**config.mk**
```make
export PLATFORM = ihp-sg13g2
export DESIGN_NAME = gb_fb_write_ctrl_flat
export DESIGN_NICKNAME = d
export VERILOG_FILES = /design/src/rtl/gb_fb_write_ctrl_if.sv /design/src/rtl/gb_fb_write_ctrl.sv /design/src/flat_wrapper.sv
export SDC_FILE = /design/constraint.sdc
export NUM_CORES = 1
export LEC_CHECK = 0
export ABC_AREA = 1
export BUFFER_PORTS_ARGS = -buffer_cell sg13g2_buf_2
export CAP_MARGIN = 5
export CORE_ASPECT_RATIO = 0.8
export CORE_MARGIN = 35
export CORE_UTILIZATION = 45
export DETAILED_ROUTE_END_ITERATION = 6
export GPL_ROUTABILITY_DRIVEN = 1
export PLACE_DENSITY = 0.68
export SYNTH_ARGS = -nofsm -noshare
export SYNTH_HDL_FRONTEND = slang
export SYNTH_SLANG_ARGS = --single-unit
```
**constraint.sdc**
```tcl
create_clock -name GameBoy_clk -period 2.2 [get_ports GameBoy_clk]
set_clock_uncertainty 0.15 [all_clocks]
set_input_delay 0.33 -clock GameBoy_clk [delete_from_list [all_inputs] [get_ports GameBoy_clk]]
set_output_delay 0.33 -clock GameBoy_clk [all_outputs]
set_load 0.02 [all_outputs]
```
**src/rtl/gb_fb_write_ctrl_if.sv**
```systemverilog
// ---------------------------------------------------------------------------
// gb_fb_write_ctrl_if
// Bundles the PPU pixel stream, the framebuffer write port, the swap
// handshake with the VGA domain and the status outputs of gb_fb_write_ctrl.
//   master : pixel source / VGA side (drives LD, PX_VALID, LCD_ON,
//            FRAME_START, swap_ack; observes everything else)
//   slave  : gb_fb_write_ctrl itself
// ---------------------------------------------------------------------------
interface gb_fb_write_ctrl_if;
  logic [1:0]  LD;
  logic        PX_VALID;
  logic        LCD_ON;
  logic        FRAME_START;
  logic        swap_req;
  logic        swap_ack;
  logic        wr_en;
  logic [14:0] wr_addr;
  logic [1:0]  wr_data;
  logic        wr_bank;
  logic        disp_bank;
  logic [7:0]  frame_cnt;
  logic [7:0]  drop_cnt;
  logic        overrun;
  logic        short_frame;

  modport master (
    output LD, PX_VALID, LCD_ON, FRAME_START, swap_ack,
    input  swap_req, wr_en, wr_addr, wr_data, wr_bank, disp_bank,
           frame_cnt, drop_cnt, overrun, short_frame
  );

  modport slave (
    input  LD, PX_VALID, LCD_ON, FRAME_START, swap_ack,
    output swap_req, wr_en, wr_addr, wr_data, wr_bank, disp_bank,
           frame_cnt, drop_cnt, overrun, short_frame
  );
endinterface

```
**src/rtl/gb_fb_write_ctrl.sv**
```systemverilog
// ---------------------------------------------------------------------------
// gb_fb_write_ctrl
// Writes the Game Boy PPU pixel stream into one bank of a double-buffered
// framebuffer and hands completed frames to the VGA side with a toggle
// request / toggle acknowledge handshake.
//
// Ports:
//   GameBoy_clk    2^22 Hz Game Boy clock
//   GameBoy_reset  asynchronous, active-high reset
//   bus (slave)    LD/PX_VALID/LCD_ON/FRAME_START pixel input,
//                  wr_en/wr_addr/wr_data/wr_bank framebuffer write port,
//                  swap_req/swap_ack bank-swap handshake,
//                  disp_bank/frame_cnt/drop_cnt/overrun/short_frame status
//
// Optional feature macro: FB_BLANK_ON_LCD_OFF_EN
//   When defined, switching the LCD off clears the back buffer to shade 0
//   and swaps it in (BLANK state). When undefined the display keeps the
//   last completed frame.
// ---------------------------------------------------------------------------
module gb_fb_write_ctrl #(
  parameter int FB_W = 160,
  parameter int FB_H = 144
) (
  input logic              GameBoy_clk,
  input logic              GameBoy_reset,
  gb_fb_write_ctrl_if.slave bus
);

  localparam logic [14:0] LAST_IDX = 15'(FB_W * FB_H - 1);

`ifdef FB_BLANK_ON_LCD_OFF_EN
  typedef enum logic [1:0] {S_IDLE, S_FILL, S_SWAP_WAIT, S_BLANK} state_t;
`else
  typedef enum logic [1:0] {S_IDLE, S_FILL, S_SWAP_WAIT} state_t;
`endif

  state_t      r_state, w_state_nxt;
  logic [14:0] r_idx;
  logic        r_wr_en;
  logic [14:0] r_wr_addr;
  logic [1:0]  r_wr_data;
  logic        r_disp_bank;
  logic        r_swap_req;
  logic        r_ack_s1, r_ack_s2;
  logic [7:0]  r_frame_cnt;
  logic [7:0]  r_drop_cnt;
  logic        r_overrun;
  logic        r_short_frame;

  logic        w_wr_en;
  logic [14:0] w_wr_addr;
  logic [1:0]  w_wr_data;
  logic [14:0] w_idx_nxt;
  logic        w_toggle;
  logic        w_swap_done;
  logic        w_drop;
  logic        w_short;

  // A FRAME_START coinciding with a pixel places that pixel at address 0.
  logic [14:0] w_pix_addr;
  logic        w_last_px;
  logic        w_ack_done;

  assign w_pix_addr = bus.FRAME_START ? 15'd0 : r_idx;
  assign w_last_px  = bus.PX_VALID && (w_pix_addr == LAST_IDX);
  assign w_ack_done = (r_ack_s2 == r_swap_req);

  // State register
  always_ff @(posedge GameBoy_clk or posedge GameBoy_reset) begin
    if (GameBoy_reset) r_state <= S_IDLE;
    else               r_state <= w_state_nxt;
  end

  // Next-state logic
  always_comb begin
    w_state_nxt = r_state;
    case (r_state)
      S_IDLE: begin
        if (bus.LCD_ON && bus.FRAME_START)
          w_state_nxt = w_last_px ? S_SWAP_WAIT : S_FILL;
      end
      S_FILL: begin
        if (!bus.LCD_ON)
`ifdef FB_BLANK_ON_LCD_OFF_EN
          w_state_nxt = S_BLANK;
`else
          w_state_nxt = S_IDLE;
`endif
        else if (w_last_px)
          w_state_nxt = S_SWAP_WAIT;
      end
      // Re-entering FILL at index 0 is what starts a frame whose
      // FRAME_START arrived while we were waiting for the VGA side.
      S_SWAP_WAIT: begin
        if (w_ack_done)
          w_state_nxt = bus.LCD_ON ? S_FILL : S_IDLE;
      end
`ifdef FB_BLANK_ON_LCD_OFF_EN
      S_BLANK: begin
        if (r_idx == LAST_IDX) w_state_nxt = S_SWAP_WAIT;
      end
`endif
      default: w_state_nxt = S_IDLE;
    endcase
  end

  // Output / datapath next-value logic
  always_comb begin
    w_wr_en     = 1'b0;
    w_wr_addr   = r_wr_addr;
    w_wr_data   = r_wr_data;
    w_idx_nxt   = r_idx;
    w_toggle    = 1'b0;
    w_swap_done = 1'b0;
    w_drop      = 1'b0;
    w_short     = 1'b0;
    case (r_state)
      S_IDLE, S_FILL: begin
        if (bus.LCD_ON && (bus.FRAME_START || r_state == S_FILL)) begin
          // Only a restart after real progress counts as a short frame.
          if (r_state == S_FILL && bus.FRAME_START && r_idx != 15'd0)
            w_short = 1'b1;
          w_idx_nxt = w_pix_addr;
          if (bus.PX_VALID) begin
            w_wr_en   = 1'b1;
            w_wr_addr = w_pix_addr;
            w_wr_data = bus.LD;
            if (w_last_px) begin
              w_idx_nxt = 15'd0;
              w_toggle  = 1'b1;
            end else begin
              w_idx_nxt = w_pix_addr + 15'd1;
            end
          end
        end else if (r_state == S_FILL) begin
          // LCD switched off: abandon the partial frame.
          w_idx_nxt = 15'd0;
        end
      end
      S_SWAP_WAIT: begin
        w_drop = bus.PX_VALID;
        if (w_ack_done) begin
          w_swap_done = 1'b1;
          w_idx_nxt   = 15'd0;
        end
      end
`ifdef FB_BLANK_ON_LCD_OFF_EN
      S_BLANK: begin
        w_wr_en   = 1'b1;
        w_wr_addr = r_idx;
        w_wr_data = 2'd0;
        if (r_idx == LAST_IDX) begin
          w_idx_nxt = 15'd0;
          w_toggle  = 1'b1;
        end else begin
          w_idx_nxt = r_idx + 15'd1;
        end
      end
`endif
      default: ;
    endcase
  end

  always_ff @(posedge GameBoy_clk or posedge GameBoy_reset) begin
    if (GameBoy_reset) begin
      r_idx         <= 15'd0;
      r_wr_en       <= 1'b0;
      r_wr_addr     <= 15'd0;
      r_wr_data     <= 2'd0;
      r_disp_bank   <= 1'b0;
      r_swap_req    <= 1'b0;
      r_ack_s1      <= 1'b0;
      r_ack_s2      <= 1'b0;
      r_frame_cnt   <= 8'd0;
      r_drop_cnt    <= 8'd0;
      r_overrun     <= 1'b0;
      r_short_frame <= 1'b0;
    end else begin
      // Two-flop synchronizer for the VGA-domain acknowledge toggle
      r_ack_s1  <= bus.swap_ack;
      r_ack_s2  <= r_ack_s1;
      r_idx     <= w_idx_nxt;
      r_wr_en   <= w_wr_en;
      r_wr_addr <= w_wr_addr;
      r_wr_data <= w_wr_data;
      if (w_toggle) r_swap_req <= ~r_swap_req;
      if (w_swap_done) begin
        r_disp_bank <= ~r_disp_bank;
        r_frame_cnt <= r_frame_cnt + 8'd1;
      end
      if (w_drop) begin
        r_overrun <= 1'b1;
        if (r_drop_cnt != 8'hFF) r_drop_cnt <= r_drop_cnt + 8'd1;
      end
      if (w_short) r_short_frame <= 1'b1;
    end
  end

  assign bus.wr_en       = r_wr_en;
  assign bus.wr_addr     = r_wr_addr;
  assign bus.wr_data     = r_wr_data;
  assign bus.disp_bank   = r_disp_bank;
  assign bus.wr_bank     = ~r_disp_bank;
  assign bus.swap_req    = r_swap_req;
  assign bus.frame_cnt   = r_frame_cnt;
  assign bus.drop_cnt    = r_drop_cnt;
  assign bus.overrun     = r_overrun;
  assign bus.short_frame = r_short_frame;

endmodule

```
**src/flat_wrapper.sv**
```systemverilog
// flat-port wrapper written by rule: the top's interface ports become plain ports
module gb_fb_write_ctrl_flat 
#(
  parameter int FB_W = 160,
  parameter int FB_H = 144
)
  (GameBoy_clk, GameBoy_reset, bus_LD, bus_PX_VALID, bus_LCD_ON, bus_FRAME_START, bus_swap_ack, bus_swap_req, bus_wr_en, bus_wr_addr, bus_wr_data, bus_wr_bank, bus_disp_bank, bus_frame_cnt, bus_drop_cnt, bus_overrun, bus_short_frame);
  gb_fb_write_ctrl_if bus_i ();
  input logic GameBoy_clk;
  input logic GameBoy_reset;
  input wire logic [$bits(bus_i.LD)-1:0] bus_LD;
  input wire logic [$bits(bus_i.PX_VALID)-1:0] bus_PX_VALID;
  input wire logic [$bits(bus_i.LCD_ON)-1:0] bus_LCD_ON;
  input wire logic [$bits(bus_i.FRAME_START)-1:0] bus_FRAME_START;
  input wire logic [$bits(bus_i.swap_ack)-1:0] bus_swap_ack;
  output wire logic [$bits(bus_i.swap_req)-1:0] bus_swap_req;
  output wire logic [$bits(bus_i.wr_en)-1:0] bus_wr_en;
  output wire logic [$bits(bus_i.wr_addr)-1:0] bus_wr_addr;
  output wire logic [$bits(bus_i.wr_data)-1:0] bus_wr_data;
  output wire logic [$bits(bus_i.wr_bank)-1:0] bus_wr_bank;
  output wire logic [$bits(bus_i.disp_bank)-1:0] bus_disp_bank;
  output wire logic [$bits(bus_i.frame_cnt)-1:0] bus_frame_cnt;
  output wire logic [$bits(bus_i.drop_cnt)-1:0] bus_drop_cnt;
  output wire logic [$bits(bus_i.overrun)-1:0] bus_overrun;
  output wire logic [$bits(bus_i.short_frame)-1:0] bus_short_frame;
  assign bus_i.LD = bus_LD;
  assign bus_i.PX_VALID = bus_PX_VALID;
  assign bus_i.LCD_ON = bus_LCD_ON;
  assign bus_i.FRAME_START = bus_FRAME_START;
  assign bus_i.swap_ack = bus_swap_ack;
  assign bus_swap_req = bus_i.swap_req;
  assign bus_wr_en = bus_i.wr_en;
  assign bus_wr_addr = bus_i.wr_addr;
  assign bus_wr_data = bus_i.wr_data;
  assign bus_wr_bank = bus_i.wr_bank;
  assign bus_disp_bank = bus_i.disp_bank;
  assign bus_frame_cnt = bus_i.frame_cnt;
  assign bus_drop_cnt = bus_i.drop_cnt;
  assign bus_overrun = bus_i.overrun;
  assign bus_short_frame = bus_i.short_frame;
  gb_fb_write_ctrl #(.FB_W(FB_W), .FB_H(FB_H)) u_core (.GameBoy_clk(GameBoy_clk), .GameBoy_reset(GameBoy_reset), .bus(bus_i));
endmodule
```
**ihp-sg13g2_excerpts/config.mk**
```make
# From ihp-sg13g2/config.mk (excerpt)
# A value set with ?= is a default, which the design's own settings replace.
export DONT_USE_CELLS += \
sg13g2_lgcp_1 \
sg13g2_sighold \
sg13g2_slgcp_1 \
sg13g2_dfrbp_2
export MIN_ROUTING_LAYER    ?= Metal2
export MAX_ROUTING_LAYER    ?= Metal5
```
**ihp-sg13g2_excerpts/tech.lef**
```lef
# From ihp-sg13g2/lef/sg13g2_tech.lef (excerpt)
LAYER Metal1
  TYPE ROUTING ;
  DIRECTION HORIZONTAL ;
  PITCH 0.42 ;
  WIDTH 0.16 ;
END Metal1
LAYER Metal2
  TYPE ROUTING ;
  DIRECTION VERTICAL ;
  PITCH 0.48 ;
  WIDTH 0.20 ;
END Metal2
LAYER Metal3
  TYPE ROUTING ;
  DIRECTION HORIZONTAL ;
  PITCH 0.42 ;
  WIDTH 0.20 ;
END Metal3
LAYER Metal4
  TYPE ROUTING ;
  DIRECTION VERTICAL ;
  PITCH 0.48 ;
  WIDTH 0.20 ;
END Metal4
LAYER Metal5
  TYPE ROUTING ;
  DIRECTION HORIZONTAL ;
  PITCH 0.42 ;
  WIDTH 0.20 ;
END Metal5
# From ihp-sg13g2/lef/sg13g2_stdcell.lef (excerpt)
SITE CoreSite
  CLASS CORE ;
  SIZE 0.48 BY 3.78 ;
END CoreSite
```
**ihp-sg13g2_excerpts/setRC.tcl**
```tcl
# From ihp-sg13g2/setRC.tcl (excerpt)
# Resistance in kohm and capacitance in pF, per um of wire. Final timing uses extracted values instead.
set_layer_rc -layer Metal2 -resistance 2.53519E-03 -capacitance 1.69121E-04
set_layer_rc -layer Metal3 -resistance 1.54329E-03 -capacitance 1.82832E-04
set_layer_rc -layer Metal4 -resistance 6.31424E-04 -capacitance 1.66454E-04
set_layer_rc -layer Metal5 -resistance 6.84051E-04 -capacitance 8.57431E-05
set_wire_rc -signal -resistance 2.07259E-03 -capacitance 1.73072E-04
set_wire_rc -clock -resistance 2.48603E-03 -capacitance 1.44812E-04
```
**ihp-sg13g2_excerpts/cells.lib**
```liberty
/* Excerpt of the cell library that the flow read, with its values unchanged. Cells: for some kinds
   of gate, the type with the most instances after synthesis of run 1. Some cells of the worst setup
   path after layout of run 1 are included. Some of that path's arcs have their delay table, in
   full. Where several tables fit an arc's edges, the slowest sets its delay; tables that set no
   delay on this path are left out. Other cells, attributes and tables are omitted. */
/* ihp-sg13g2/lib/sg13g2_stdcell_typ_1p20V_25C.lib */
library (sg13g2_stdcell_typ_1p20V_25C) {
  delay_model : table_lookup;
  capacitive_load_unit (1,pf);
  leakage_power_unit : "1pW";
  time_unit : "1ns";
  voltage_unit : "1V";
  nom_temperature : 25;
  nom_voltage : 1.2;
  operating_conditions (sg13g2_stdcell_typ_1p20V_25C) {
    process : 1;
    temperature : 25;
    voltage : 1.2;
  }
  lu_table_template (TIMING_DELAY_7x7ds1) {
    variable_1 : input_net_transition;
    variable_2 : total_output_net_capacitance;
  }
  cell (sg13g2_buf_1) {
    area : 7.2576;
    pin (X) {
      direction : "output";
      function : "A";
      timing () {
        related_pin : "A";
        timing_sense : positive_unate;
        timing_type : combinational;
        cell_rise (TIMING_DELAY_7x7ds1) {
          index_1 ("0.0186, 0.0966, 0.174, 0.3294, 0.6408, 1.263, 2.5074");
          index_2 ("0.001, 0.0234, 0.039, 0.0648, 0.108, 0.18, 0.3");
          values ( \
            "0.0497009, 0.115315, 0.158891, 0.230819, 0.350969, 0.551218, 0.884669", \
            "0.0829743, 0.149228, 0.192875, 0.26469, 0.385024, 0.585176, 0.91895", \
            "0.103788, 0.170779, 0.214343, 0.286279, 0.406452, 0.606907, 0.940268", \
            "0.132908, 0.202704, 0.246186, 0.317797, 0.437829, 0.63809, 0.971759", \
            "0.172056, 0.249008, 0.292117, 0.363637, 0.483223, 0.683356, 1.01661", \
            "0.224761, 0.315172, 0.358203, 0.429152, 0.5489, 0.747993, 1.08054", \
            "0.295565, 0.406667, 0.45348, 0.525325, 0.64542, 0.845755, 1.1786" \
          );
        }
      }
    }
    pin (A) {
      direction : "input";
      capacitance : 0.00226339;
    }
  }
  cell (sg13g2_dfrbpq_1) {
    area : 48.9888;
    cell_leakage_power : 510.516;
    pin (Q) {
      direction : "output";
      function : "IQ";
    }
    pin (CLK) {
      direction : "input";
      capacitance : 0.00276968;
    }
    pin (D) {
      direction : "input";
      capacitance : 0.00141962;
    }
    pin (RESET_B) {
      direction : "input";
      capacitance : 0.00508666;
    }
    ff (IQ,IQN) {
      clear : "RESET_B'";
      clocked_on : "CLK";
      next_state : "D";
    }
  }
  cell (sg13g2_inv_1) {
    area : 5.4432;
    cell_leakage_power : 63.0032;
    pin (Y) {
      direction : "output";
      function : "!(A)";
    }
    pin (A) {
      direction : "input";
      capacitance : 0.00286745;
    }
  }
  cell (sg13g2_mux2_1) {
    area : 18.144;
    pin (X) {
      direction : "output";
      function : "(!S*A0)+(S*A1)";
      timing () {
        related_pin : "S";
        timing_sense : negative_unate;
        timing_type : combinational;
        when : "(A0 * !A1)";
        cell_fall (TIMING_DELAY_7x7ds1) {
          index_1 ("0.0186, 0.0966, 0.174, 0.3294, 0.6408, 1.263, 2.5074");
          index_2 ("0.001, 0.0234, 0.039, 0.0648, 0.108, 0.18, 0.3");
          values ( \
            "0.138607, 0.204684, 0.240811, 0.299048, 0.395457, 0.555442, 0.821987", \
            "0.171992, 0.237997, 0.274246, 0.332492, 0.428918, 0.58914, 0.855724", \
            "0.193266, 0.259153, 0.295551, 0.353757, 0.450214, 0.610351, 0.876965", \
            "0.223782, 0.289763, 0.326061, 0.384371, 0.480781, 0.640974, 0.90745", \
            "0.268417, 0.334422, 0.370815, 0.429111, 0.525507, 0.685743, 0.952196", \
            "0.330238, 0.396961, 0.433315, 0.491585, 0.588106, 0.748273, 1.01484", \
            "0.412935, 0.481315, 0.517845, 0.576458, 0.672935, 0.833431, 1.0999" \
          );
        }
      }
    }
    pin (A0) {
      direction : "input";
      capacitance : 0.00278055;
    }
    pin (A1) {
      direction : "input";
      capacitance : 0.00288461;
    }
    pin (S) {
      direction : "input";
      capacitance : 0.00505031;
    }
  }
  cell (sg13g2_nand2_1) {
    area : 7.2576;
    cell_leakage_power : 81.2456;
    pin (Y) {
      direction : "output";
      function : "!(A*B)";
    }
    pin (A) {
      direction : "input";
      capacitance : 0.00288593;
    }
    pin (B) {
      direction : "input";
      capacitance : 0.00297812;
    }
  }
  cell (sg13g2_nor2_1) {
    area : 7.2576;
    pin (Y) {
      direction : "output";
      function : "!(A+B)";
      timing () {
        related_pin : "B";
        timing_sense : negative_unate;
        timing_type : combinational;
        cell_rise (TIMING_DELAY_7x7ds1) {
          index_1 ("0.0186, 0.0966, 0.174, 0.3294, 0.6408, 1.263, 2.5074");
          index_2 ("0.001, 0.0234, 0.039, 0.0648, 0.108, 0.18, 0.3");
          values ( \
            "0.0354437, 0.167884, 0.257977, 0.406183, 0.654438, 1.06774, 1.75696", \
            "0.0583183, 0.203188, 0.293381, 0.442158, 0.690831, 1.10461, 1.79402", \
            "0.0706742, 0.236449, 0.327929, 0.476635, 0.725244, 1.14, 1.82824", \
            "0.0875366, 0.294866, 0.395804, 0.54924, 0.798443, 1.21217, 1.90141", \
            "0.110238, 0.382659, 0.507416, 0.682432, 0.944948, 1.36212, 2.05097", \
            "0.139966, 0.503209, 0.664244, 0.885028, 1.19355, 1.64636, 2.34522", \
            "0.178398, 0.659607, 0.878351, 1.16965, 1.5666, 2.11326, 2.89652" \
          );
        }
      }
    }
    pin (A) {
      direction : "input";
      capacitance : 0.00304068;
    }
    pin (B) {
      direction : "input";
      capacitance : 0.00291906;
    }
  }
}
```
# After elaboration in Yosys (flattened, before gate mapping)
# Cells that the tools add are included.
# totals
elab_cells	68
out_inout_bits	39
in_bits	8
register_bits	57
# classes
addsub	3
n_reduce_logical	14
n_mux	27
bitwise_logic	2
n_eq_ne	9
# ops
operator	count
$mux W15	6
$pmux W15 S2	1
$add A8 B1 Y8 const B	2
$add A15 B1 Y15 const B	1
$eq A15 B15 Y1 const B	1
$reduce_bool A15 Y1	1
$mux W1	14
$mux W2	5
$reduce_and A3 Y1	3
$ne A8 B8 Y1 const B	1
$pmux W2 S3	1
$logic_and A1 B1 Y1	5
$ne A2 B1 Y1 const B	2
$ne A3 B1 Y1 const B	1
$ne A3 B2 Y1 const B	1
$eq A2 B1 Y1 const B	1
$eq A2 B2 Y1 const B	1
$logic_not A2 Y1	1
$not A1 Y1	2
$reduce_and A2 Y1	1
$reduce_bool A2 Y1	1
$reduce_or A2 Y1	1
$eq A1 B1 Y1	1
$logic_or A1 B1 Y1	1

# Depth between registers and ports, before layout
# Gate-level depths: netlist of run 1.
# logic_depth
ltp_word	7
mapped_depth	11
mapped_depth_nobuf	11

# Worst setup path before layout of run 1
# Ideal clock, no wire load.
# synth_path
kind	input -> register
from	input bus_FRAME_START
to	register u_core.r_idx[13]
stages	11
setup_time_ns	0.117
path_slack_ns	0.681
t_required_ns	1.933
arrival_time_ns	1.252
path_cell_list	inv_8 > nand3_1 > nor2b_2 > nand4_1 > nor2_1 > nand2_2 > nor3_2 > nand2_1 > nand2_1 > nand3_1 > nand2_1
# synth_between
elab_chain_cells	7
word_cells_on_any_way	12
cone_classes	add/sub (1); eq/ne (2); mux (5); reduce/logical (4)
# synth_lines
item	line_no	rtl
from (decl)	flat_wrapper.sv:14	input wire logic [$bits(bus_i.FRAME_START)-1:0] bus_FRAME_START;
branches (longest 7 deep; another with $add A15 B1 Y15)	n/a	
to (signal assigned)	gb_fb_write_ctrl.sv:182	r_idx <= w_idx_nxt;
to (decl)	gb_fb_write_ctrl.sv:38	logic [14:0] r_idx;
# Several ways; the timed one is not identified.
# A chain may end at the register's enable or synchronous reset.

# Worst setup path in the final report of run 1
# layout_path
from	register u_core.r_state[1]
to	register u_core.r_wr_data[0] (netlist: u_core.bus.wr_data[0])
# layout_between
elab_chain_cells	4
word_cells_on_any_way	6
cone_classes	eq/ne (1); reduce/logical (5)
# layout_lines
item	line_no	rtl
from (decl)	gb_fb_write_ctrl.sv:37	state_t r_state, w_state_nxt;
from (signal assigned)	gb_fb_write_ctrl.sv:71	else r_state <= w_state_nxt;
$eq A2 B1 Y1	gb_fb_write_ctrl.sv:117, gb_fb_write_ctrl.sv:119	
$logic_or A1 B1 Y1	gb_fb_write_ctrl.sv:119	if (bus.LCD_ON && (bus.FRAME_START || r_state == S_FILL)) begin
$logic_and A1 B1 Y1	gb_fb_write_ctrl.sv:119	
$reduce_and A3 Y1 (no line) (*)	n/a	
to (signal assigned)	gb_fb_write_ctrl.sv:185	r_wr_data <= w_wr_data;
to (decl)	gb_fb_write_ctrl.sv:41	logic [1:0] r_wr_data;
# Mark *: on every way between the ends. The rest lies on a longest branch, timed or not.

# The excerpt's cells in the synthesized netlist of run 1
# synth_cell_usage
cell	count	total_area_um2
dfrbpq_1	57	2792.4
inv_1	41	223.2
nand2_1	37	268.5
nor2_1	36	261.3
mux2_1	4	72.6
buf_1	4	29.0
types not in the excerpt (19)	111	1155.7
all cells	290	4802.7

# Cell delays on the worst setup path of the routed design of run 1
# Extracted parasitics: loads include the wires, and delays are computed at the effective capacitance, not at the whole load.
# layout_launch
kind	register -> register
launch_clock_arrival_ns	0.3264
# layout_arcs
cell	pins	edges	input_wire_delay_ns	input_transition_ns	fanout	load_cap_pF	cell_delay_ns
dfrbpq_1	CLK to Q	rise to fall	0.0000	0.0328	3	0.0136	0.1919
inv_2	A to Y	fall to rise	0.0001	0.0499	4	0.0160	0.0494
nand3_1	A to Y	rise to fall	0.0001	0.0436	1	0.0041	0.0715
inv_1	A to Y	fall to rise	0.0000	0.0637	2	0.0082	0.0565
nor2_1	B to Y	rise to fall	0.0000	0.0476	5	0.0294	0.1043
inv_1	A to Y	fall to rise	0.0003	0.1006	8	0.0359	0.1650
nand2_1	A to Y	rise to fall	0.0002	0.1551	2	0.0096	0.1123
nor2_1	B to Y	fall to rise	0.0001	0.0860	6	0.0345	0.2621
buf_1	A to X	rise to rise	0.0008	0.2938	7	0.0331	0.2222
mux2_1	S to X	rise to fall	0.0005	0.1416	1	0.0035	0.1917
# layout_capture
arrival_time_ns	1.7554
t_required_ns	2.2583
path_slack_ns	0.5029

==> metrics.yaml, run 1 <==
status:
  status: "complete, but fails checks"
  violations: "fanout limit"
clock_tree:
  cts_max_path_buffers: 2
  htreeDepth: 4
  root_buffer: "buf_4"
  clkSlewWorstSetupHoldPaths_ns: 0.03
  cts_tree: "built"
  cts_made_buffers: 17
  clkLatencyLatePin_ns: 0.33
  clock_sinks: 57
routing:
  vias_per_cell: 5.79
  vias: 2161
  firstDrtPassIters: 4
  wirelength_mm: 9.14
  drc: 0
  wl_per_cell_um: 24.5
  dr.first_iter.drc_count: 60
  antenna_left: 0
power:
  ir_drop_v: 0.0106
  switching_power_w: 0.000563
  p_int_w: 0.00225
  switching_share_pct: 20.0
  power_density_nw_per_um2: 489
  comb_power_share_pct: 12.5
  clockPowerShare_pct: 30.3
  pwr-share-seq_pct: 57.2
  p_leak_nw: 299
yosys:
  ys_ff_latch: 57
  avgSynthCellArea_sq_um: 16.6
  yosys-top-cells-count: "57 x dfrbpq_1, 41 x inv_1, 37 x nand2_1"
  synthFlopType: "dfrbpq_1"
  synth_compound_area_share_pct: 8.76
  yosysMostFrequentCell: "dfrbpq_1"
  ys_seq_area_share_pct: 58.1
  netlist_instances: 290
  yosys.area_share.simple_pct: 20.8
  syn_area_sq_um: 4800
  synthMuxAreaShare_pct: 1.51
  ys_types: 25
  synth_area_leaders: "dfrbpq_1 58%, nand2_1 5.6%, nor2_1 5.4%"
  synth_top_area_share_pct: 58.1
  yosysTopAreaCell: "dfrbpq_1"
  synth.net_count: 298
  synth_comb_area_leader: "simple AND/OR/NAND/NOR gates"
  synth_xor_area_share_pct: 4.84
  yosys_warnings: 1
sta:
  fanout_violations: 1
  slew_headroom_pct: 88.3
  holdWs_ns: 0.0423
  setup_viol: 0
  period_share_pct: 77.1
  hold_violations: 0
  rsz0062_at_grt: "no"
  drv_slew: 0
  fin_setup_tns_ns: 0
  max_freq_ghz: 0.589
  worstMarginPinSlew_ns: 0.294
  finalCriticalPeriod_ns: 1.70
cells_and_area:
  antenna_cells: 0
  drive_above_1_share_pct: 18.8
  n_fill_cell: 542
  area_growth_pct: 19.8
  num-nets-final: 376
setup_path:
  cp-end-kind: "flip-flop"
  crit_type: "flip-flop to flip-flop"
  path_max_fanout: 8
  arrival_ns: 1.76
  start_kind: "flip-flop"
  reg2reg_from: "u_core.r_state[1]"
  crit_end: "u_core.bus.wr_data[0]"
  r2r-end: "u_core.bus.wr_data[0]"
  reg2reg_slack_ns: 0.50
  worst_ep_required_time_ns: 2.26
  r2r_cells: 9
  crit_start: "u_core.r_state[1]"
floorplanning:
  n_tap_cell: 0
  dieArea_sq_um: 30100
  initial_core_util_pct: 48.0
  rows: 23
  fp.dieH_um: 162
  core_sq_um: 10000
  top_level_ports: 47
  die_x_um: 186
run:
  cap_violations: 0
grt:
  grt_start_max_net_pins: 17
  use_metal2_pct: 8.81
  use_metal3_pct: 8.07
  top_usage_layer: "Metal2"
  grt_pass1_vias: 2261
  grt_pass1_wl_mm: 13.9
  grt.overflow.total: 0
  antenna_found_initial: 0
  grt_use_metal4_pct: 0
  grt_use_total_pct: 4.21
placement:
  io_buffer_count: 46
  gp_congestion: 0.504
  post-dp-hpwl_mm: 7.32
hold_path:
  hold_path_class: "flip-flop to flip-flop"
## through the flow
step	instances	total power, W	setup slack, ns	utilization, %	area (sq um)
after floorplan	290	0.00183	0.513	-	4800
after global placement	348	0.00198	0.364	53.0	5310
after detailed placement	348	0.00198	0.260	53.0	5310
after CTS	373	0.00285	0.499	57.4	5750
after global routing	373	0.00293	0.347	57.4	5750
final	373	0.00281	0.503	57.4	5750
## power by group through the flow
stage,sequential [W],clock [W],combinational [W]
detailed placement,0.00162,0,0.000361
CTS,0.00161,0.000871,0.000365
finish,0.00161,0.000852,0.000351
global route,0.00162,0.000914,0.000392
global placement,0.00162,0,0.000359
floorplan,0.00168,0,0.000146
## cell type report
| type | instances | area [sq um] | area share, % |
|---|---|---|---|
| Sequential cell | 57 | 2790 | 48.5 |
| Multi-Input combinational cell | 185 | 1720 | 30.0 |
| Timing Repair Buffer | 64 | 557 | 9.68 |
| Clock buffer | 17 | 392 | 6.81 |
| Inverter | 43 | 249 | 4.32 |
| Clock inverter | 7 | 38.1 | 0.662 |
## worst min path at each step
stage,cells after the start,slack (ns),to,startpoint
4_1_cts,2,0.03,u_core.bus.wr_data[1],bus_LD[1]
3_5_place_dp,0,0.03,u_core.r_ack_s2,u_core.r_ack_s1
5_1_grt,2,0.02,u_core.bus.wr_data[0],bus_LD[0]
3_3_place_gp,0,0.03,u_core.r_ack_s2,u_core.r_ack_s1
2_1_floorplan,0,0.03,u_core.r_ack_s2,u_core.r_ack_s1
6_report,0,0.04,u_core.r_ack_s2,u_core.r_ack_s1
## cell usage in the layout, fill, tap and decap left out, types with 10 or more instances in the layout
cell type	instances
a21oi_1	21
inv_1	48
o21ai_1	20
nor2_1	36
dfrbpq_1	57
nand3_1	17
buf_1	17
buf_8	16
nand2_1	37
xnor2_1	10
buf_2	46
## per-layer routing
layer	wire, um	share of wire, %
Metal4	113	1.2
Metal3	4770	52
Metal2	4250	47
Metal5	0	0
## worst max-delay path: stages, from the launching register on
cell and delay (ns):
dfrbpq_1 0.19, inv_2 0.05, nand3_1 0.07, inv_1 0.06, nor2_1 0.10, inv_1 0.16
nand2_1 0.11, nor2_1 0.26, buf_1 0.22, mux2_1 0.19
## kinds of logic after synthesis
| family | count (synthesis) |
|---|---|
| flip-flops | 57 |
| AO/OA/AOI/OAI | 45 |
| XOR/XNOR | 16 |
| AND/OR/NAND/NOR | 120 |
| buffers and inverters | 48 |
| multiplexers | 4 |
## repair_timing
item,4_1_cts,5_1_grt
resized for setup,0,0
setup buffers,0,0
endpoints found under the setup margin,0,0
endpoints found under the hold margin,1,0
hold buffers,1,0
## registers in the layout (all words and copies together) (netlist names), 2 cells and up
register,flops
u_core.bus.drop_cnt,8
u_core.bus.frame_cnt,8
u_core.bus.wr_addr,15
u_core.bus.wr_data,2
u_core.r_idx,15
u_core.r_state,2
No activity file was read; power rests on OpenSTA's default activity.
==> run 2: changes to the inputs <==
==> constraint.sdc (replaced) <==
create_clock -name GameBoy_clk -period 1.6 [get_ports GameBoy_clk]
set_clock_uncertainty 0.15 [all_clocks]
set_input_delay 0.24 -clock GameBoy_clk [delete_from_list [all_inputs] [get_ports GameBoy_clk]]
set_output_delay 0.24 -clock GameBoy_clk [all_outputs]
set_load 0.02 [all_outputs]
==> run 2 against run 1 <==
Effect of this change:
- the flow still finishes with violations (fanout limit)
- critical endpoint is now u_core.bus.frame_cnt[7]
- global-route usage increased by 0.34 points
- via count rose by 3.2%
- clock power increased by 38%
- fmax increased by 17%
- register-to-register slack got worse by 0.35 ns
- utilization increased by 2.2 points
- critical path type unchanged
- power up 40%
==> metrics.yaml, run 2 (synthesis gave the netlist of run 1 again) <==
status:
  status: "complete, but fails checks"
  violations: "fanout limit"
sta:
  fanout_violations: 1  # unchanged
  drv_slew: 0  # unchanged
  slew_headroom_pct: 91.3  # +3.0 points
  finalCriticalPeriod_ns: 1.44  # -0.252 ns
  max_freq_ghz: 0.692  # +17%
  period_share_pct: 90.3  # +13 points
  worstMarginPinSlew_ns: 0.217  # -0.0764 ns
  setup_viol: 0  # unchanged
  hold_violations: 0  # unchanged
  rsz0062_at_grt: "no"
power:
  clockPowerShare_pct: 30.1  # -0.2 points
  ir_drop_v: 0.00830  # -22%
  p_leak_nw: 285  # -4.7%
  comb_power_share_pct: 13.5  # +1.0 points
  power_density_nw_per_um2: 657  # +34%
  switching_power_w: 0.000805  # +43%
  p_int_w: 0.00312  # +39%
  switching_share_pct: 20.5  # +0.49 points
  pwr-share-seq_pct: 56.4  # -0.8 points
grt:
  antenna_found_initial: 0  # unchanged
  grt_pass1_wl_mm: 15.1  # +8.7%
  grt_pass1_vias: 2356  # +4.2%
  grt_use_total_pct: 4.55  # +0.34 points
  grt.overflow.total: 0  # unchanged
  grt_start_max_net_pins: 17  # unchanged
cells_and_area:
  drive_above_1_share_pct: 21.1  # +2.3 points
  area_growth_pct: 24.3
  num-nets-final: 392  # +4.3%
  antenna_cells: 0  # unchanged
  final_cell_mix: "57 x dfrbpq_1, 49 x buf_2, 48 x inv_1, 36 x nand2_1, 35 x nor2_1"
  final_common_cell: "dfrbpq_1"
  fin_cells: 389  # +4.3%
  design_area_sq_um: 5970  # +3.8%
setup_path:
  reg2reg_slack_ns: 0.16  # -0.35 ns
  crit_type: "flip-flop to flip-flop"
  cpMaxStageDelayCell: "dfrbpq_1"
  worst_path_most_repeated_cell: "nand2_1"
  reg2reg_from: "u_core.r_state[1]"
  worstPathCellList: "inv_2, nor2_2, nand2_1, nor2b_2, nand2_2, nor3_2, nand2_1, nor2b_1, nand2_1, xnor2_1"
  cp_slowest_stage_delay_ns: 0.20  # -0.06 ns
  arrival_ns: 1.51  # -0.25 ns
  r2r_cells: 10  # +1
  start_kind: "flip-flop"
  worst_ep_required_time_ns: 1.66  # -0.60 ns
  path_max_fanout: 4  # -4
  cp-end-kind: "flip-flop"
  r2r-end: "u_core.bus.frame_cnt[7]"
routing:
  vias_per_cell: 5.73  # -1.1%
  firstDrtPassIters: 4  # unchanged
  vias: 2230  # +3.2%
  antenna_left: 0  # unchanged
  wl_per_cell_um: 25.5  # +4.0%
  drc: 0  # unchanged
  dr.first_iter.drc_count: 67  # +12%
  wirelength_mm: 9.92  # +8.5%
floorplanning:
  fp.dieH_um: 162  # unchanged
  dieArea_sq_um: 30100  # unchanged
  initial_core_util_pct: 48.0  # unchanged
  core_sq_um: 10000  # unchanged
  die_x_um: 186  # unchanged
  n_tap_cell: 0  # unchanged
  rows: 23  # unchanged
  top_level_ports: 47  # unchanged
hold_path:
  hold_path_class: "input port to flip-flop"
  hold_depth: 3  # +3
  hp-start: "bus_LCD_ON"
  min_to: "u_core.r_state[0]"
placement:
  gp_congestion: 0.504  # about the same
  place_area_sq_um: 5460  # +2.9%
  dp_cells: 361  # +3.7%
  post-dp-hpwl_mm: 7.75  # +5.9%
  io_buffer_count: 46  # unchanged
clock_tree:
  clock_sinks: 57  # unchanged
  root_buffer: "buf_4"
  cts_tree: "built"
  cts_max_path_buffers: 2  # unchanged
  clkSlewWorstSetupHoldPaths_ns: 0.03  # about the same
  htreeDepth: 4  # unchanged
  clkLatencyLatePin_ns: 0.33  # about the same
  cts_made_buffers: 17  # unchanged
run:
  cap_violations: 0  # unchanged
[run 2: cell count changes in the layout (fill, tap and decap cells not counted), moves of 2 or more]
cell / delta
buf_1: +7
buf_2: +3
buf_8: +3
dlygate4sd3_1: +2
[run 2: metal layers]
| metal | vias to the layer above | wire length (um) | track usage [%] |
|---|---|---|---|
| Metal2 | 1030 | 4780 | 9.84 |
| Metal3 | 19 | 5080 | 8.45 |
| Metal4 | 0 | 60 | 0 |
| Metal5 | - | 0 | 0 |
| Metal1 | 1181 | - | - |
[run 2: area by class of cell]
| cell class | count | area (sq um) |
|---|---|---|
| clock buffer | 17 | 392 |
| clock inverter | 7 | 38.1 |
| fill | 544 | 4040 |
| inverter | 43 | 249 |
| multi-input combinational | 185 | 1750 |
| sequential | 57 | 2790 |
| timing repair buffer | 80 | 753 |
[run 2: critical path, delay by kind of cell (launching register included)]
family,cells,cell delay (ns)
and+or+nand+nor,8,0.83
xor gates and xnor gates,1,0.09
DFF,1,0.20
buffers and inverters,1,0.05
[run 2: power by group through the flow]
stage / Sequential (W) / Clock [W] / Combinational [W]
global placement: 0.00222 / 0 / 0.000530
finish: 0.00221 / 0.00118 / 0.000530
floorplan: 0.00231 / 0 / 0.000201
detailed placement: 0.00223 / 0 / 0.000536
global route: 0.00223 / 0.00127 / 0.000590
CTS: 0.00221 / 0.00121 / 0.000547
[run 2: worst max-delay path by stage]
stage,from,endpoint,slack [ns],cells after the start
6_report,u_core.r_state[1],u_core.bus.frame_cnt[7],0.16,10
5_1_grt,u_core.r_state[1],u_core.bus.drop_cnt[5],0.03,10
4_1_cts,u_core.r_state[1],u_core.bus.frame_cnt[7],0.07,10
3_5_place_dp,bus_FRAME_START,u_core.r_idx[13],-0.005,12
3_3_place_gp,u_core.r_state[1],u_core.bus.frame_cnt[7],0.04,10
2_1_floorplan,GameBoy_reset,u_core.bus.disp_bank,0.003,1
[run 2: what timing repair did]
item | 4_1_cts | 5_1_grt
endpoints found under the setup margin | 1 | 9
hold buffers | 3 | 0
hold endpoints to repair | 3 | 0
resized for setup | 1 | 4
setup buffers | 0 | 1
pin swaps | 0 | 1
[run 2: through the flow]
stage	power [W]	hold WS [ns]	util (%)	TNS (ns)	worst slack [ns]
after floorplan	0.00251	0.0336	-	0	0.00293
after global placement	0.00275	0.0343	54.5	0	0.0415
after detailed placement	0.00276	0.0355	54.5	-0.00507	-0.00507
after CTS	0.00397	0.00985	59.3	0	0.0687
after global routing	0.00408	0.0199	59.6	0	0.0260
final	0.00392	0.0190	59.6	0	0.155
==> run 3: changes to the inputs <==
--- a/config.mk
+++ b/config.mk
@@ -13,7 +13,7 @@
 export CORE_UTILIZATION = 45
 export DETAILED_ROUTE_END_ITERATION = 6
 export GPL_ROUTABILITY_DRIVEN = 1
-export PLACE_DENSITY = 0.68
+export PLACE_DENSITY = 0.7
 export SYNTH_ARGS = -nofsm -noshare
 export SYNTH_HDL_FRONTEND = slang
 export SYNTH_SLANG_ARGS = --single-unit
==> constraint.sdc (replaced) <==
create_clock -name GameBoy_clk -period 1.3 [get_ports GameBoy_clk]
set_clock_uncertainty 0.15 [all_clocks]
set_input_delay 0.195 -clock GameBoy_clk [delete_from_list [all_inputs] [get_ports GameBoy_clk]]
set_output_delay 0.195 -clock GameBoy_clk [all_outputs]
set_load 0.02 [all_outputs]
==> run 3 against run 2 <==
Effect of this change:
- the flow finishes with violations (fanout limit, setup timing)
- sequential cell count unchanged
- global-route usage increased by 0.23 points
- setup slack lost 0.21 ns
- clock-buffer cell count up 8
- first-iteration DRC count grew 40%
- sequential share of layout area fell by 5.3 points
- design area up 13%
- die area unchanged
- wire length up 11%
- non-clock buffer count is 74 higher
- cell count rose by 21%
- hold slack better by 0.024 ns
- critical path type unchanged
- largest power group unchanged
==> metrics.yaml, run 3 (synthesis gave the netlist of run 1 again) <==
setup_path:
  path_max_fanout: 5  # +1
  cp_slowest_stage_delay_ns: 0.18  # -0.02 ns
  worst_path_most_repeated_cell: "nor2b_2"
  crit_type: "flip-flop to flip-flop"
  cpMaxStageDelayCell: "dfrbpq_1"
  arrival_ns: 1.42  # -0.09 ns
  cp-end-kind: "flip-flop"
  start_kind: "flip-flop"
  worst_ep_required_time_ns: 1.37  # -0.29 ns
  reg2reg_slack_ns: -0.06  # -0.21 ns
  worstPathCellList: "nand3_1, nor2b_2, nand4_1, buf_2, nor2_2, buf_1, nand2_2, nor2b_2, nand2_1, o21ai_1"
clock_tree:
  cts_tree: "built"
  root_buffer: "buf_4"
  htreeDepth: 4  # unchanged
  clkSlewWorstSetupHoldPaths_ns: 0.03  # about the same
  clkLatencyLatePin_ns: 0.34  # about the same
  cts_made_buffers: 17  # unchanged
  clock_sinks: 57  # unchanged
  cts_max_path_buffers: 2  # unchanged
cells_and_area:
  drive_above_1_share_pct: 26.3  # +5.2 points
  antenna_cells: 0  # unchanged
  final_common_cell: "buf_1"
  final_cell_mix: "92 x buf_1, 60 x buf_2, 56 x dfrbpq_1, 43 x inv_1, 28 x nor2_1"
  area_growth_pct: 40.3
  n_fill_cell: 499  # -8.3%
  num-nets-final: 466  # +19%
placement:
  io_buffer_count: 46  # unchanged
  pre_cts_ws_ns: -0.218  # -0.213 ns
  post-dp-hpwl_mm: 8.07  # +4.2%
  gp_congestion: 0.509  # +1.1%
sta:
  rsz0062_at_grt: "yes"
  hold_violations: 0  # unchanged
  worstMarginPinSlew_ns: 0.317  # +0.0995 ns
  finalCriticalPeriod_ns: 1.36  # -0.0858 ns
  period_share_pct: 105  # +14 points
  setup_viol: 8  # +8
  drv_slew: 0  # unchanged
  fanout_violations: 1  # unchanged
  finalWorstSetupSlack_ns: -0.0591  # -0.214 ns
  max_freq_ghz: 0.736  # +6.3%
  holdWs_ns: 0.0427  # +0.0237 ns
  slew_headroom_pct: 87.4  # -4.0 points
grt:
  grt_use_total_pct: 4.77  # +0.23 points
  grt.overflow.total: 0  # unchanged
  grt_start_max_net_pins: 17  # unchanged
  grt_pass1_wl_mm: 16.0  # +5.5%
  antenna_found_initial: 0  # unchanged
  grt_pass1_vias: 2553  # +8.4%
power:
  power_density_nw_per_um2: 746  # +14%
  p_leak_nw: 247  # -13%
  ir_drop_v: 0.0104  # +25%
routing:
  wl_metal4_um: 281  # +370%
  antenna_left: 0  # unchanged
  wl_metal2_mm: 5.75  # +20%
  dr_wl_metal3_mm: 4.96  # -2.3%
  vias: 2512  # +13%
  drc: 0  # unchanged
  vias_per_cell: 5.33  # -7.0%
  dr.first_iter.drc_count: 94  # +40%
  firstDrtPassIters: 4  # unchanged
  wl_per_cell_um: 23.3  # -8.4%
  wirelength_mm: 11.0  # +11%
floorplanning:
  rows: 23  # unchanged
  dieArea_sq_um: 30100  # unchanged
  initial_core_util_pct: 48.0  # unchanged
  n_tap_cell: 0  # unchanged
  top_level_ports: 47  # unchanged
  fp.dieH_um: 162  # unchanged
  core_sq_um: 10000  # unchanged
  die_x_um: 186  # unchanged
hold_path:
  hold_path_class: "flip-flop to flip-flop"
run:
  cap_violations: 0  # unchanged
status:
  status: "complete, but fails checks"
  violations: "fanout limit, setup timing"
## run 3: cell type report
class | instances | area, sq um | share of cell area, %
clock buffer | 25 | 450 | 6.68
clock inverter | 7 | 38.1 | 0.565
inverter | 43 | 258 | 3.82
multi-input combinational | 185 | 1850 | 27.4
sequential | 57 | 2790 | 41.5
timing repair buffer | 154 | 1350 | 20.1
## run 3: power breakdown
group / internal (W) / total, W / switching (W)
clock: 0.00101 / 0.00157 / 0.000555
combinational: 0.000309 / 0.000749 / 0.000440
sequential: 0.00265 / 0.00272 / 0.0000694
total: 0.00397 / 0.00503 / 0.00106
## run 3: worst paths after layout
check,start,depth (start not counted),endpoint
worst min-delay path,u_core.r_ack_s1,0,u_core.r_ack_s2
worst max-delay path,u_core.r_idx[0],10,u_core.r_idx[12]
worst max register to register,u_core.r_idx[0],10,u_core.r_idx[12]
min in group asynchronous,GameBoy_reset,3,u_core.bus.drop_cnt[4]
worst min register to register,u_core.r_ack_s1,0,u_core.r_ack_s2
max in group asynchronous,GameBoy_reset,4,u_core.bus.wr_addr[1]
## run 3: what timing repair did
item / in CTS / in global routing
setup buffers: 6 / 20
hold buffers: 5 / 0
endpoints found under the setup margin: 14 / 33
endpoints found under the hold margin: 5 / 0
pin swaps: 6 / 18
resized for setup: 7 / 34
## run 3: stage by stage
step	power (W)	cell area, sq um	TNS [ns]	util (%)	std cells
after global routing	0.00524	6740	-1.10	67.3	471
after floorplan	0.00309	4820	-0.382	-	290
after global placement	0.00343	5840	-2.06	58.3	410
after detailed placement	0.00344	5840	-3.57	58.3	410
final	0.00503	6740	-0.359	67.3	471
after CTS	0.00504	6480	-0.313	64.7	453
## run 3: critical path, delay by kind of cell, from the launching register on
kind / cells / cell delay (ns)
AO/OA/AOI/OAI: 1 / 0.04
buffers and inverters: 2 / 0.21
flip-flops: 1 / 0.18
AND/OR/NAND/NOR: 7 / 0.65
## run 3: metal layers
metal   global-route usage, %  share of wire, %
Metal5                      0                 0
Metal4                      0               2.6
Metal3                   8.45                45
Metal2                   10.9                52
